===== config.mk =====
export PLATFORM = ihp-sg13g2
export DESIGN_NAME = hall_velocity_meter
export DESIGN_NICKNAME = d
export VERILOG_FILES = /design/src/rtl/hall_velocity_meter_pkg.sv /design/src/rtl/hall_velocity_meter_sync.sv /design/src/rtl/hall_velocity_meter.sv
export SDC_FILE = /design/constraint.sdc
export NUM_CORES = 1
export LEC_CHECK = 0
export BUFFER_PORTS_ARGS = -buffer_cell sg13g2_buf_2
export CORE_MARGIN = 20
export CORE_UTILIZATION = 40
export DETAILED_ROUTE_END_ITERATION = 10
export HOLD_SLACK_MARGIN = 0.06
export SYNTH_ARGS = -nofsm -noshare
export SYNTH_HDL_FRONTEND = slang
export SYNTH_SLANG_ARGS = --single-unit

===== constraint.sdc =====
create_clock -name clk -period 3.1 [get_ports clk]
set_input_delay 0.31 -clock clk [delete_from_list [all_inputs] [get_ports clk]]
set_output_delay 0.31 -clock clk [all_outputs]
set_load 0.05 [all_outputs]

===== src/rtl/hall_velocity_meter_pkg.sv =====
// Shared definitions for the Hall-sensor velocity meter.
//   HALL_SEQ          forward commutation order of the {A,B,C} Hall code
//   HALL_IDX_INVALID  index returned for codes outside the table (000, 111)
//   DIR_FWD/DIR_REV   encoding of the dir output
//   VEL_W_DEFAULT     default width of the velocity word (also the PID current_vel width)
package hall_velocity_meter_pkg;

    localparam int VEL_W_DEFAULT = 9;

    localparam logic DIR_FWD = 1'b0;
    localparam logic DIR_REV = 1'b1;

    localparam logic [2:0] HALL_IDX_INVALID = 3'd7;

    localparam logic [2:0] HALL_SEQ [0:5] = '{3'b001, 3'b011, 3'b010, 3'b110, 3'b100, 3'b101};

    typedef enum logic [1:0] {
        EDGE_NONE,
        EDGE_FWD,
        EDGE_REV,
        EDGE_ILLEGAL
    } edge_kind_t;

    function automatic logic [2:0] hall_idx(input logic [2:0] code);
        logic [2:0] idx;
        idx = HALL_IDX_INVALID;
        for (int i = 0; i < 6; i++) begin
            if (HALL_SEQ[i] == code) idx = 3'(i);
        end
        return idx;
    endfunction

    function automatic logic [2:0] idx_next(input logic [2:0] idx);
        return (idx == 3'd5) ? 3'd0 : idx + 3'd1;
    endfunction

    function automatic logic [2:0] idx_prev(input logic [2:0] idx);
        return (idx == 3'd0) ? 3'd5 : idx - 3'd1;
    endfunction

endpackage


===== src/rtl/hall_velocity_meter_sync.sv =====
// Two-flop synchronizer for the three raw Hall pins.
//   clk    in   system clock
//   rst_n  in   asynchronous active-low reset (both stages clear to 000)
//   d      in   raw Hall pins, asynchronous to clk
//   q      out  synchronized Hall code
module hall_velocity_meter_sync (
    input  logic       clk,
    input  logic       rst_n,
    input  logic [2:0] d,
    output logic [2:0] q
);

    logic [2:0] meta;

    always_ff @(posedge clk or negedge rst_n) begin
        if (!rst_n) begin
            meta <= 3'b000;
            q    <= 3'b000;
        end else begin
            meta <= d;
            q    <= meta;
        end
    end

endmodule


===== src/rtl/hall_velocity_meter.sv =====
// BLDC rotor speed meter: counts legal Hall commutation edges over a fixed
// gate window and publishes a saturated count, direction and fault flag once
// per window.
//   clk          in   system clock
//   rst_n        in   asynchronous active-low reset
//   en           in   measurement enable
//   hall         in   raw Hall pins {A,B,C}
//   current_vel  out  legal edges in the last completed window (saturated)
//   dir          out  direction of the last legal edge (0 fwd, 1 rev)
//   hall_err     out  illegal code or transition seen in the last window
//   vel_valid    out  one-cycle pulse when the outputs above update
module hall_velocity_meter
    import hall_velocity_meter_pkg::*;
#(
    parameter int WINDOW_CYCLES = 500000,
    parameter int VEL_W         = VEL_W_DEFAULT
) (
    input  logic             clk,
    input  logic             rst_n,
    input  logic             en,
    input  logic [2:0]       hall,
    output logic [VEL_W-1:0] current_vel,
    output logic             dir,
    output logic             hall_err,
    output logic             vel_valid
);

    localparam int                WIN_W    = $clog2(WINDOW_CYCLES);
    localparam logic [WIN_W-1:0]  WIN_LAST = WIN_W'(WINDOW_CYCLES - 1);
    localparam logic [VEL_W-1:0]  VEL_MAX  = '1;

    logic [2:0]       hall_s;
    logic [2:0]       hall_p;
    logic [1:0]       prime_cnt;
    logic             primed;
    logic [2:0]       idx_s;
    logic [2:0]       idx_p;
    edge_kind_t       edge_kind;
    logic             legal;
    logic [VEL_W-1:0] cnt;
    logic [VEL_W-1:0] cnt_next;
    logic             err_acc;
    logic             err_next;
    logic             dir_acc;
    logic             dir_next;
    logic [WIN_W-1:0] win_cnt;
    logic             win_last;

    hall_velocity_meter_sync u_sync (
        .clk   (clk),
        .rst_n (rst_n),
        .d     (hall),
        .q     (hall_s)
    );

    // hall_p tracks hall_s from the first cycle; edges are only evaluated once
    // the synchronizer has flushed its reset value, so the 000 -> code step
    // after reset is never seen as an illegal edge.
    always_ff @(posedge clk or negedge rst_n) begin
        if (!rst_n) begin
            hall_p    <= 3'b000;
            prime_cnt <= 2'd0;
            primed    <= 1'b0;
        end else begin
            hall_p <= hall_s;
            if (!primed) begin
                prime_cnt <= prime_cnt + 2'd1;
                primed    <= (prime_cnt == 2'd2);
            end
        end
    end

    assign idx_s = hall_idx(hall_s);
    assign idx_p = hall_idx(hall_p);

    always_comb begin
        edge_kind = EDGE_NONE;
        if (primed && (hall_s != hall_p)) begin
            if ((idx_s == HALL_IDX_INVALID) || (idx_p == HALL_IDX_INVALID)) begin
                edge_kind = EDGE_ILLEGAL;
            end else if (idx_s == idx_next(idx_p)) begin
                edge_kind = EDGE_FWD;
            end else if (idx_s == idx_prev(idx_p)) begin
                edge_kind = EDGE_REV;
            end else begin
                edge_kind = EDGE_ILLEGAL;
            end
        end
    end

    assign legal    = (edge_kind == EDGE_FWD) || (edge_kind == EDGE_REV);
    assign cnt_next = (legal && (cnt != VEL_MAX)) ? cnt + VEL_W'(1) : cnt;
    assign err_next = err_acc | (edge_kind == EDGE_ILLEGAL);
    assign dir_next = (edge_kind == EDGE_FWD) ? DIR_FWD :
                      (edge_kind == EDGE_REV) ? DIR_REV : dir_acc;
    assign win_last = (win_cnt == WIN_LAST);

    // The terminal cycle publishes the "_next" values, so an edge evaluated in
    // that same cycle lands in the closing window while the accumulators
    // restart from zero for the next one.
    always_ff @(posedge clk or negedge rst_n) begin
        if (!rst_n) begin
            win_cnt     <= '0;
            cnt         <= '0;
            err_acc     <= 1'b0;
            dir_acc     <= DIR_FWD;
            current_vel <= '0;
            dir         <= DIR_FWD;
            hall_err    <= 1'b0;
            vel_valid   <= 1'b0;
        end else if (!en) begin
            win_cnt   <= '0;
            cnt       <= '0;
            err_acc   <= 1'b0;
            vel_valid <= 1'b0;
        end else if (win_last) begin
            win_cnt     <= '0;
            cnt         <= '0;
            err_acc     <= 1'b0;
            dir_acc     <= dir_next;
            current_vel <= cnt_next;
            dir         <= dir_next;
            hall_err    <= err_next;
            vel_valid   <= 1'b1;
        end else begin
            win_cnt   <= win_cnt + WIN_W'(1);
            cnt       <= cnt_next;
            err_acc   <= err_next;
            dir_acc   <= dir_next;
            vel_valid <= 1'b0;
        end
    end

endmodule


=== After elaboration in Yosys (flattened, before gate mapping) ===
Cells that the tools add are included.

* Add/subtract/negate cells: 5
* Eq/ne operators: 24
* Muxes and demuxes: 30
* Bitwise logic cells: 1
* Reduce and logical (&&, ||, !) cells: 6

{| class="wikitable"
|+ Operators with widths
! kind !! number
|-
| $mux 3 || 14
|-
| $mux 19 || 2
|-
| $mux 9 || 3
|-
| $add 19x1->19 const B || 1
|-
| $eq 19x19->1 const B || 1
|-
| $eq 3x3->1 const A || 6
|-
| $eq 2x3->1 const A || 4
|-
| $add 9x1->9 const B || 1
|-
| $eq 3x3->1 const B || 3
|-
| $ne 9x9->1 const B || 1
|-
| $mux 1 || 8
|-
| $eq 1x3->1 const A || 2
|-
| $eq 2x2->1 const B || 3
|-
| $eq 3x3->1 || 2
|-
| $mux 2 || 3
|-
| $add 3x1->3 const B || 1
|-
| $logic_not 3->1 || 1
|-
| $ne 3x3->1 || 1
|-
| $sub 3x1->3 const B || 1
|-
| $add 2x1->2 const B || 1
|-
| $eq 2x1->1 const B || 1
|-
| $logic_and 1x1->1 || 2
|-
| $logic_or 1x1->1 || 2
|-
| $reduce_and 2->1 || 1
|-
| $or 1x1->1 || 1
|}

* Flip-flop bits (word level): 54
* Input port bits: 6
* Output and inout port bits: 12

=== Depth between registers and ports, before layout ===
Gate-level depths: netlist of run 1.

* Depth in word-level cells: 20
* Depth in mapped cells: 9
* Mapped depth without buffers: 8

=== Cells and area by module ===
Synthesis of run 1 repeated with hierarchy kept, for this count alone.

* Cells, all modules: 277
* Area, all modules: 4,817.1 um^2

{| class="wikitable"
|+ Modules (own cells, without submodules)
! module !! times used !! cells each !! area each (um^2) !! seq. area each (um^2)
|-
| hall_velocity_meter || 1 || 271 || 4,523.2 || 2,351.5
|-
| hall_velocity_meter_sync || 1 || 6 || 293.9 || 293.9
|}

=== Worst setup path before layout of run 1 ===
Ideal clock, no wire load.

* Kind: register to register
* Start point: register win_cnt[0]
* End point: register win_cnt[17]
* Library setup time: 120 ps
* Data arrival time: 1,063 ps
* Path slack: 1,917 ps
* Stages on the path, launching flop included: 7
* Period minus slack after synthesis: 1,183 ps
* Cells stage by stage: dfrbpq_1 and4_2 nand4_1 nor3_2 nand3_1 xor2_1 nor2_2

* Cells in the longest elaborated chain, start to end: 3
* Elaborated cells between the ends (all ways): 4
* Those cells by class: add/sub (1); eq/ne (1); mux (2)

{| class="wikitable"
|+ RTL lines
! element !! line !! source
|-
| from (decl) || hall_velocity_meter.sv:46 || <nowiki>logic [WIN_W-1:0] win_cnt;</nowiki>
|-
| from (signal assigned) || hall_velocity_meter.sv:126 || <nowiki>win_cnt <= win_cnt + WIN_W'(1);</nowiki>
|-
| $add 19x1->19 / $eq 19x19->1 (equally long branches) || hall_velocity_meter.sv:126, hall_velocity_meter.sv:96 ||
|-
| $mux 19 (*) || hall_velocity_meter.sv:116 || <nowiki>end else if (win_last) begin</nowiki>
|-
| $mux 19 (*) || hall_velocity_meter.sv:111 || <nowiki>end else if (!en) begin</nowiki>
|}

Mark *: on every way between the ends. The rest lies on a longest branch, timed or not.
A chain may end at the register's enable or synchronous reset.

=== Final worst setup path of run 1 ===
* Start point: register u_sync.q[1]
* End point: register current_vel[4]

* Cells in the longest elaborated chain, start to end: 16
* Elaborated cells between the ends (all ways): 27
* Those cells by class: eq/ne (12); mux (11); reduce/logical (4)

{| class="wikitable"
|+ RTL lines
! element !! line !! source
|-
| from (decl) || hall_velocity_meter_sync.sv:10 || <nowiki>output logic [2:0] q</nowiki>
|-
| from (signal assigned) || hall_velocity_meter_sync.sv:21 || <nowiki>q <= meta;</nowiki>
|-
| $eq 1x3->1 || hall_velocity_meter_pkg.sv:28 || <nowiki>if (HALL_SEQ[i] == code) idx = 3'(i);</nowiki>
|-
| $mux 3 (6 in a row) || hall_velocity_meter_pkg.sv:28 ||
|-
| $eq 3x3->1 || hall_velocity_meter.sv:83 || <nowiki>end else if (idx_s == idx_prev(idx_p)) begin</nowiki>
|-
| $mux 1 || hall_velocity_meter.sv:83 ||
|-
| $mux 2 || hall_velocity_meter.sv:81 || <nowiki>end else if (idx_s == idx_next(idx_p)) begin</nowiki>
|-
| $mux 2 || hall_velocity_meter.sv:79 || <nowiki>if ((idx_s == HALL_IDX_INVALID) || (idx_p == HALL_IDX_INVALID)) begin</nowiki>
|-
| $mux 2 (*) || hall_velocity_meter.sv:78 || <nowiki>if (primed && (hall_s != hall_p)) begin</nowiki>
|-
| $eq 2x1->1 / $eq 2x2->1 (equally long branches) || hall_velocity_meter.sv:91 || <nowiki>assign legal = (edge_kind == EDGE_FWD) || (edge_kind == EDGE_REV);</nowiki>
|-
| $logic_or 1x1->1 (*) || hall_velocity_meter.sv:91 ||
|-
| $logic_and 1x1->1 (*) || hall_velocity_meter.sv:92 || <nowiki>assign cnt_next = (legal && (cnt != VEL_MAX)) ? cnt + VEL_W'(1) : cnt;</nowiki>
|-
| $mux 9 (*) || hall_velocity_meter.sv:92 ||
|-
| to (signal assigned) || hall_velocity_meter.sv:121 || <nowiki>current_vel <= cnt_next;</nowiki>
|-
| to (decl) || hall_velocity_meter.sv:22 || <nowiki>output logic [VEL_W-1:0] current_vel,</nowiki>
|}

Marks and branches as above.

==> results of run 1 <==
state kept, by name, indices dropped and copies added (netlist names):
name,cells
prime_cnt,2
current_vel,9
cnt,9
err_acc,1
u_sync.q,3
dir_acc,1
win_cnt,19
primed,1
hall_p,3
dir,1
hall_err,1
vel_valid,1
u_sync.meta,3
cell usage after synthesis:
| master | n | area (um2) |
|---|---|---|
| dfrbpq_1 | 54 | 2645 |
| nor2_1 | 29 | 210.5 |
| nand2_1 | 22 | 159.7 |
| o21ai_1 | 21 | 190.5 |
| nand3_1 | 20 | 181.4 |
| a21oi_1 | 16 | 145.2 |
| xnor2_1 | 12 | 174.2 |
| xor2_1 | 11 | 159.7 |
| and2_1 | 10 | 90.72 |
| nand4_1 | 10 | 108.9 |
| nor2b_1 | 10 | 90.72 |
| buf_2 | 8 | 72.58 |
| inv_1 | 8 | 43.55 |
| or4_1 | 8 | 116.1 |
| or3_1 | 7 | 88.91 |
| nand2b_1 | 6 | 54.43 |
| a22oi_1 | 4 | 43.39 |
| nand3b_1 | 4 | 50.80 |
| and3_1 | 3 | 38.10 |
| buf_4 | 3 | 43.55 |
| nor3_1 | 3 | 27.22 |
| nor2_2 | 2 | 21.77 |
| nor3_2 | 2 | 32.66 |
| a21o_1 | 1 | 12.70 |
| a221oi_1 | 1 | 14.52 |
| and4_1 | 1 | 14.52 |
| and4_2 | 1 | 16.33 |
| buf_1 | 1 | 7.258 |
| buf_8 | 1 | 23.59 |
| or2_1 | 1 | 9.072 |
cell usage in the layout (no fill, tap or decap), drive strengths merged, types with 2 or more instances in the layout:
cell type	n
dfrbpq	54
buf	47
nor2	31
nand2	22
o21ai	21
nand3	20
a21oi	16
xnor2	12
xor2	11
inv	10
nor2b	10
and2	10
nand4	10
or4	8
or3	7
nand2b	6
nor3	5
a22oi	4
nand3b	4
and3	3
and4	2
cell type report:
class / instances / area (um2) / share of cell area
Sequential cell: 54 / 2645 / 0.5098
Timing Repair Buffer: 38 / 306.6 / 0.05909
Clock inverter: 2 / 10.89 / 0.002098
Clock buffer: 9 / 130.6 / 0.02517
Inverter: 8 / 43.55 / 0.008392
Multi-Input combinational cell: 205 / 2052 / 0.3955
logic make-up after synthesis:
group                     Yosys count  synth area share
AOI/OAI and AO/OA                  43           0.08312
DFF                                54            0.5412
buffers and inverters              21           0.03898
and+or+nand+nor                   139            0.2684
xor gates and xnor gates           23           0.06830
metal layers:
| metal | share of wire | wire length [um] |
|---|---|---|
| Metal2 | 0.54 | 3866 |
| Metal3 | 0.45 | 3228 |
| Metal4 | 0.011 | 82 |
| Metal5 | 0 | 0 |
worst min path at each step:
stage,start,depth (start not counted),to
after global routing,hall[0],1,u_sync.meta[0]
after detailed placement,u_sync.meta[2],0,u_sync.q[2]
after global placement,u_sync.meta[2],0,u_sync.q[2]
after CTS,hall[1],1,u_sync.meta[1]
after floorplan,u_sync.meta[0],0,u_sync.q[0]
final,hall[1],1,u_sync.meta[1]
power breakdown:
part	internal (mW)	switching, mW
Combinational	0.0194	0.0365
Sequential	0.942	0.00833
Clock	0.109	0.143
==> out/metrics.yaml, run 1 <==
crit_type: "reg -> reg"
grt_util_metal2: 0.1134
grtUsagemetal3: 0.07474
stdcell_count: 316
cts_tree: "built"
holdWs_ns: 0.1632
hold_violations: 0
diodes: 0
nets: 322
grt_max_degree: 9
crit_path_top_delay_cell: "nor3_2"
num_rows: 28
critPathLaunch: "u_sync.q[1]"
fillers: 687
drt_pass1_iterations: 4
start_util: 0.4201
rsz0062_at_grt: "false"
post-place-cells: 305
clk_path_buf_depth: 2
h-tree-depth: 3
slew_headroom: 0.8871
clkSinkCount: 54
routed_wl_um: 7177
drv_fanout: 0
grt_pass1_wl_um: 11890
setup_viol: 0
grt_pass1_vias: 2037
slowest_delay_ns: 0.20
gp_congestion: 0.4680
status: "completed"
clkLatencyLatePin_ns: 0.23
r2r_cells: 10
dpl_cell_area_mm2: 0.005048
fin_crit_ns: 1.599
cts_buffers: 9
finClkSkew_ns: 0.006153
endpoint: "current_vel[4]"
min_period_over_period: 0.5157
detailedPlace.worstSlack_ns: 1.532
die_width_um: 150.5
synth.ff_latch_count: 54
drv_cap: 0
worstPathRequired_ns: 3.21
groute.usage.overall: 0.04594
die_y_um: 150.5
cp.depth: 10
ant_nets: 0
fin_ws_ns: 1.501
drt-initial-drc-count: 86
grt_antenna_before_repair: 0
path_common_cell: "buf_1"
start_kind: "register"
final_area_mm2: 0.005189
rr_startpoint: "u_sync.q[1]"
cts_setup_buffers: 0
crit_family: "buffers and inverters"
portBuffers: 17
pwr_density_cell_mw_per_mm2: 242.7
hold_path.class: "in -> reg"
post_cts_resized: 0
path_clk_slew_ns: 0.05
grt-busiest-layer: "Metal2"
clock.fmax_mhz: 625.5
setup_tns_ns: 0
ir_drop_uv: 4291
synth_area_mm2: 0.004888
synth_seq_area_share: 0.5412
num_vias: 2044
postCtsHoldBufs: 0
synth.yosys.warnings: 1
rrSetupSlack_ns: 1.50
fin_util: 0.4460
drc: 0
place_hpwl_um: 5333
end_kind: "register"
routedWlPerCell_um: 22.71
drive_above_1_share: 0.09810
synth_nets: 286
cp_max_fo: 8
cts_root_buf: "buf_4"
r2r-end: "current_vel[4]"
fp.dieArea_mm2: 0.02266
worst_slew_pin_slew_ns: 0.2832
drv_slew: 0
p_total_mw: 1.259
tap_cells: 0
cp_cell_sequence: "buf_1, nor2b_1, a22oi_1, a21oi_1, nor3_2, buf_1, buf_1, buf_1, o21ai_1, o21ai_1"
ios: 18
area_growth_pct: 6.162
ys_types: 30
vias_per_cell: 6.468
coreArea_mm2: 0.01163
grt_overflow: 0
cp_num_buf_inv: 4
grtUsagemetal4: 0
syn_area_per_cell_um2: 17.46
crit_arrival_ns: 1.70
synth_cells: 280
leakage_nw: 426.3
No activity file was read; power rests on OpenSTA's default activity.
==> inputs of run 2 (changes only) <==
==> constraint.sdc (replaced) <==
create_clock -name clk -period 1.66 [get_ports clk]
set_input_delay 0.166 -clock clk [delete_from_list [all_inputs] [get_ports clk]]
set_output_delay 0.166 -clock clk [all_outputs]
set_load 0.05 [all_outputs]
==> run 2 against run 1 <==
Wire length increased by 1.1%. Hold slack got worse by 0.035 ns. Sequential share of layout area decreased by 0.63 points. Global-route usage increased by 0.072 points. Via count decreased by 1.1%. Die area unchanged. Non-clock buffer count increased by 5. Clock-buffer cell count unchanged. Flip-flop and latch count unchanged.
==> out/metrics.yaml, run 2 (synthesis gave the netlist of run 1 again) <==
coreArea_mm2: 0.01163  # unchanged
hold_violations: 0  # unchanged
ios: 18  # unchanged
leakage_nw: 417.9  # -2.0%
grt_antenna_before_repair: 0  # unchanged
path_clk_slew_ns: 0.05  # about the same
grt_max_degree: 9  # unchanged
cp.depth: 8  # -2
gp_congestion: 0.4684  # about the same
cp_cell_sequence: "and4_2, nand2_1, nor3_1, nand2_1, buf_1, buf_1, or4_1, nand3_1"
fin_util: 0.4517  # +0.005614
reg_top3: "win_cnt: 19 flops, cnt: 9 flops, current_vel: 9 flops"
start_util: 0.4201  # unchanged
h-tree-depth: 3  # unchanged
drt-initial-drc-count: 91  # +5.8%
crit_type: "reg -> reg"
post-place-cells: 307  # +0.66%
largest_reg_flops: 19  # unchanged
cts_setup_buffers: 0  # unchanged
setup_viol: 0  # unchanged
cp_max_fo: 8  # unchanged
die_width_um: 150.5  # unchanged
cts_root_buf: "buf_4"
tap_cells: 0  # unchanged
drv_cap: 0  # unchanged
cts_buffers: 9  # unchanged
nets: 327  # +1.6%
rsz0062_at_grt: "false"
grt_pass1_wl_um: 11950  # +0.55%
num_rows: 28  # unchanged
top_register: "win_cnt"
ant_nets: 0  # unchanged
grt_pass1_vias: 2049  # +0.59%
finClkSkew_ns: 0.004178  # -0.001975 ns
portBuffers: 17  # unchanged
num_vias: 2021  # -1.1%
mostFrequentLayoutCells: "dfrbpq_1, nor2_1, nand2_1, buf_1, o21ai_1"
min_period_over_period: 0.8669  # +0.3511
area_growth_pct: 7.498
worstPathRequired_ns: 1.78  # -1.43 ns
end_kind: "register"
clk_path_buf_depth: 2  # unchanged
drc: 0  # unchanged
worst_slew_pin_slew_ns: 0.2615  # -0.02171 ns
drive_above_1_share: 0.09969  # +0.001587
final_common_cell: "dfrbpq_1"
hold_path_depth: 2  # +1
hold_path.class: "in -> reg"
start_kind: "register"
drt_pass1_iterations: 4  # unchanged
crit_family: "simple AND/OR/NAND/NOR gates"
routed_wl_um: 7255  # +1.1%
pwr_density_cell_mw_per_mm2: 446.9  # +84%
crit_path_top_delay_cell: "dfrbpq_1"
r2r_cells: 8  # -2
status: "completed"
fp.dieArea_mm2: 0.02266  # unchanged
ir_drop_uv: 3321  # -23%
routedWlPerCell_um: 22.60  # -0.49%
place_hpwl_um: 5366  # +0.61%
fin_crit_ns: 1.439  # -0.1597 ns
drv_slew: 0  # unchanged
stdcell_count: 321  # +1.6%
clock.fmax_mhz: 694.9  # +11%
clkSinkCount: 54  # unchanged
slew_headroom: 0.8957  # +0.008656
drv_fanout: 0  # unchanged
setup_tns_ns: 0  # unchanged
cp_num_buf_inv: 2  # -2
clkLatencyLatePin_ns: 0.23  # about the same
die_y_um: 150.5  # unchanged
crit_arrival_ns: 1.56  # -0.14 ns
cts_tree: "built"
slowest_delay_ns: 0.23  # +0.03 ns
groute.usage.overall: 0.04666  # +0.0007206
diodes: 0  # unchanged
fillers: 710  # +3.3%
vias_per_cell: 6.296  # -2.7%
grt_overflow: 0  # unchanged
-- run 2: changes by cell type in the layout (fill, tap and decap cells not counted) --
cell,delta
dlygate4sd3_1,+3
buf_1,+1
buf_2,+1
-- run 2: what timing repair did --
item	4_1_cts	5_1_grt
setup endpoints to repair	0	0
endpoints found under the hold margin	3	0
hold buffers	3	0
resized for setup	0	0
-- run 2: area by class of cell --
type | count | area [um2] | area share
clock inverter | 2 | 10.89 | 0.002072
multi-input combinational | 205 | 2052 | 0.3905
sequential | 54 | 2645 | 0.5035
inverter | 8 | 43.55 | 0.008287
clock buffer | 9 | 130.6 | 0.02486
timing repair buffer | 43 | 372.0 | 0.07079
-- run 2: through the flow --
stage	instance area (um2)	total power [mW]	setup WS [ns]	hold slack [ns]
finish	5255	2.348	0.2210	0.1280
global route	5255	2.421	0.07676	0.1281
CTS	5255	2.368	0.2206	0.1166
detailed placement	5064	1.903	0.2363	0.1862
global placement	5064	1.901	0.2838	0.1853
floorplan	4888	1.867	0.4769	0.1836
-- run 2: report_power, final --
part | total [mW] | switching [mW] | internal (mW)
clock network | 0.465 | 0.261 | 0.203
logic | 0.106 | 0.0668 | 0.0396
registers | 1.78 | 0.0168 | 1.76
-- run 2: layer usage --
metal / GRT usage / part of all wire / wire, um / vias up
Metal1: - / - / - / 1102
Metal5: 0 / 0 / 0 / -
Metal2: 0.1184 / 0.57 / 4110 / 903
Metal3: 0.07348 / 0.43 / 3088 / 16
Metal4: 0 / 0.0077 / 56 / 0
-- run 2: worst paths after layout --
kind,startpoint,to,slack (ns)
hold / removal,en,dir_acc,0.13
max in group asynchronous,rst_n,win_cnt[1],0.99
hold reg to reg,u_sync.meta[2],u_sync.q[2],0.20
setup / recovery,win_cnt[0],current_vel[3],0.22
setup reg to reg,win_cnt[0],current_vel[3],0.22
min in group asynchronous,rst_n,err_acc,0.14
==> inputs of run 3 (changes only) <==
--- a/config.mk
+++ b/config.mk
@@ -5,11 +5,12 @@
 export SDC_FILE = /design/constraint.sdc
 export NUM_CORES = 1
 export LEC_CHECK = 0
-export BUFFER_PORTS_ARGS = -buffer_cell sg13g2_buf_2
 export CORE_MARGIN = 20
 export CORE_UTILIZATION = 40
 export DETAILED_ROUTE_END_ITERATION = 10
+export DONT_BUFFER_PORTS = 1
 export HOLD_SLACK_MARGIN = 0.06
 export SYNTH_ARGS = -nofsm -noshare
 export SYNTH_HDL_FRONTEND = slang
 export SYNTH_SLANG_ARGS = --single-unit
+export TNS_END_PERCENT = 1
==> constraint.sdc (replaced) <==
create_clock -name clk -period 1.66 [get_ports clk]
set_input_delay 0.249 -clock clk [delete_from_list [all_inputs] [get_ports clk]]
set_output_delay 0.249 -clock clk [all_outputs]
set_load 0.05 [all_outputs]
==> run 3 against run 2 <==
Hold slack worse by 0.012 ns. Register-to-register slack about the same. Cell count down 7.5%. Fmax up 0.32%. Final area down 3.7%. Power down 0.66%. Highest routed layer unchanged. Critical path depth unchanged.
==> out/metrics.yaml, run 3 (synthesis gave the netlist of run 1 again) <==
status: "completed"
tap_cells: 0  # unchanged
final_common_cell: "dfrbpq_1"
leakage_nw: 429.2  # +2.7%
worst_slew_pin_slew_ns: 0.2710  # +0.009590 ns
cp_max_fo: 8  # unchanged
gp_congestion: 0.4636  # -1.0%
grt_antenna_before_repair: 0  # unchanged
setup_tns_ns: 0  # unchanged
mostFrequentLayoutCells: "dfrbpq_1, nor2_1, nand2_1"
netSwitchingPower_mw: 0.3324  # -3.5%
cp_num_buf_inv: 2  # unchanged
fillers: 709  # -0.14%
rr_startpoint: "u_sync.q[1]"
start_util: 0.4201  # unchanged
area_growth_pct: 3.489
place_hpwl_um: 4933  # -8.1%
routed_wl_um: 7105  # -2.1%
vias_per_cell: 6.542  # +3.9%
seqPwrFrac: 0.762  # +0.005
num_vias: 1943  # -3.9%
slew_headroom: 0.8919  # -0.003824
top_register: "win_cnt"
slowest_delay_ns: 0.25  # +0.02 ns
crit_path_top_delay_cell: "dfrbpq_1"
drt-initial-drc-count: 143  # +57%
rsz0062_at_grt: "false"
cts_root_buf: "buf_4"
hold_path.class: "in -> async"
internal_power_mw: 2.000  # -0.17%
drv_slew: 0  # unchanged
grt_overflow: 0  # unchanged
drt_pass1_iterations: 4  # unchanged
portBuffers: 0  # -17
finClkSkew_ns: 0.005435  # +0.001258 ns
coreArea_mm2: 0.01163  # unchanged
clkSinkCount: 54  # unchanged
start_kind: "register"
end_kind: "register"
cts_buffers: 9  # unchanged
grt_max_degree: 55  # +46
crit_type: "reg -> reg"
grt_pass1_vias: 1925  # -6.1%
fp.dieArea_mm2: 0.02266  # unchanged
crit_arrival_ns: 1.54  # -0.02 ns
r2r_cells: 8  # unchanged
clock.fmax_mhz: 697.1  # +0.32%
ir_drop_uv: 3506  # +5.6%
groute.usage.overall: 0.04454  # -0.002117
diodes: 0  # unchanged
drv_fanout: 0  # unchanged
cts_tree: "built"
p_total_mw: 2.333  # -0.66%
die_width_um: 150.5  # unchanged
cp_cell_sequence: "buf_1, nor2b_1, a22oi_1, a21oi_1, nor3_2, buf_1, a21oi_1, o21ai_1"
drc: 0  # unchanged
cts_setup_buffers: 0  # unchanged
min_period_over_period: 0.8641  # -0.002752
power.share.clock: 0.201  # +0.003
largest_reg_flops: 19  # unchanged
h-tree-depth: 3  # unchanged
p_comb_frac: 0.037  # -0.008
crit_family: "compound AO/OA/AOI/OAI gates"
seqCellArea_mm2: 0.002645  # unchanged
ant_nets: 0  # unchanged
fin_crit_ns: 1.434  # -0.004569 ns
reg_top3: "win_cnt: 19 flops, cnt: 9 flops, current_vel: 9 flops"
multi_input_area_mm2: 0.002052  # unchanged
switching_share: 0.1425  # -0.004221
routedWlPerCell_um: 23.92  # +5.8%
detailedPlace.worstSlack_ns: 0.2606  # +0.02435 ns
num_rows: 28  # unchanged
drive_above_1_share: 0.05051  # -0.04918
clk_path_buf_depth: 2  # unchanged
rrSetupSlack_ns: 0.23  # about the same
grt_pass1_wl_um: 11380  # -4.8%
pwr_density_cell_mw_per_mm2: 461.1  # +3.2%
worstPathRequired_ns: 1.76  # -0.02 ns
path_clk_slew_ns: 0.05  # about the same
hold_violations: 0  # unchanged
fin_ws_ns: 0.2256  # +0.004569 ns
clkLatencyLatePin_ns: 0.23  # about the same
die_y_um: 150.5  # unchanged
setup_viol: 0  # unchanged
r2r-end: "hall_err"
ios: 18  # unchanged
fin_util: 0.4348  # -0.01684
nets: 303  # -7.3%
drv_cap: 0  # unchanged
==> run 3: cell count changes in the layout (fill, tap and decap cells not counted) <==
cell,change
dlygate4sd3_1,+1
buf_2,-17
buf_1,-8
==> run 3: through the flow <==
| step | area (um2) | cells | hold slack [ns] |
|---|---|---|---|
| 2_1_floorplan | 4888 | 280 | 0.1836 |
| 3_3_place_gp | 4852 | 282 | 0.1845 |
| 3_5_place_dp | 4852 | 282 | 0.1861 |
| 4_1_cts | 5042 | 296 | 0.07250 |
| 5_1_grt | 5059 | 297 | 0.1014 |
| 6_report | 5059 | 297 | 0.1157 |
==> run 3: power groups by stage <==
stage,Clock (mW),Combinational [mW],Sequential [mW]
floorplan,0,0.0724,1.79
global placement,0,0.0780,1.80
detailed placement,0,0.0794,1.80
CTS,0.489,0.0838,1.78
global route,0.526,0.0946,1.78
finish,0.469,0.0865,1.78
==> run 3: worst max path at each step <==
stage | slack (ns) | from | depth (start not counted) | to
detailed placement | 0.26 | win_cnt[0] | 9 | current_vel[1]
global route | 0.11 | u_sync.q[1] | 8 | hall_err
floorplan | 0.48 | win_cnt[0] | 6 | win_cnt[17]
finish | 0.23 | u_sync.q[1] | 8 | hall_err
CTS | 0.24 | win_cnt[0] | 8 | current_vel[7]
global placement | 0.26 | u_sync.q[1] | 8 | hall_err
==> run 3: metal layers <==
| layer | GRT usage | vias to the layer above | routed length [um] |
|---|---|---|---|
| Metal1 | - | 1042 | - |
| Metal2 | 0.1091 | 886 | 3761 |
| Metal3 | 0.07316 | 15 | 3261 |
| Metal4 | 0 | 0 | 82 |
| Metal5 | 0 | - | 0 |
==> run 3: timing repair <==
item                                    4_1_cts  5_1_grt
hold buffers                                  3        1
endpoints found under the hold margin         3        1
endpoints found under the setup margin        0        0
resized for setup                             0        0
==> run 3: layout make-up <==
type | instances | area share
sequential | 54 | 0.5230
multi-input combinational | 205 | 0.4057
timing repair buffer | 19 | 0.03479
clock buffer | 9 | 0.02582
inverter | 8 | 0.008608
clock inverter | 2 | 0.002152
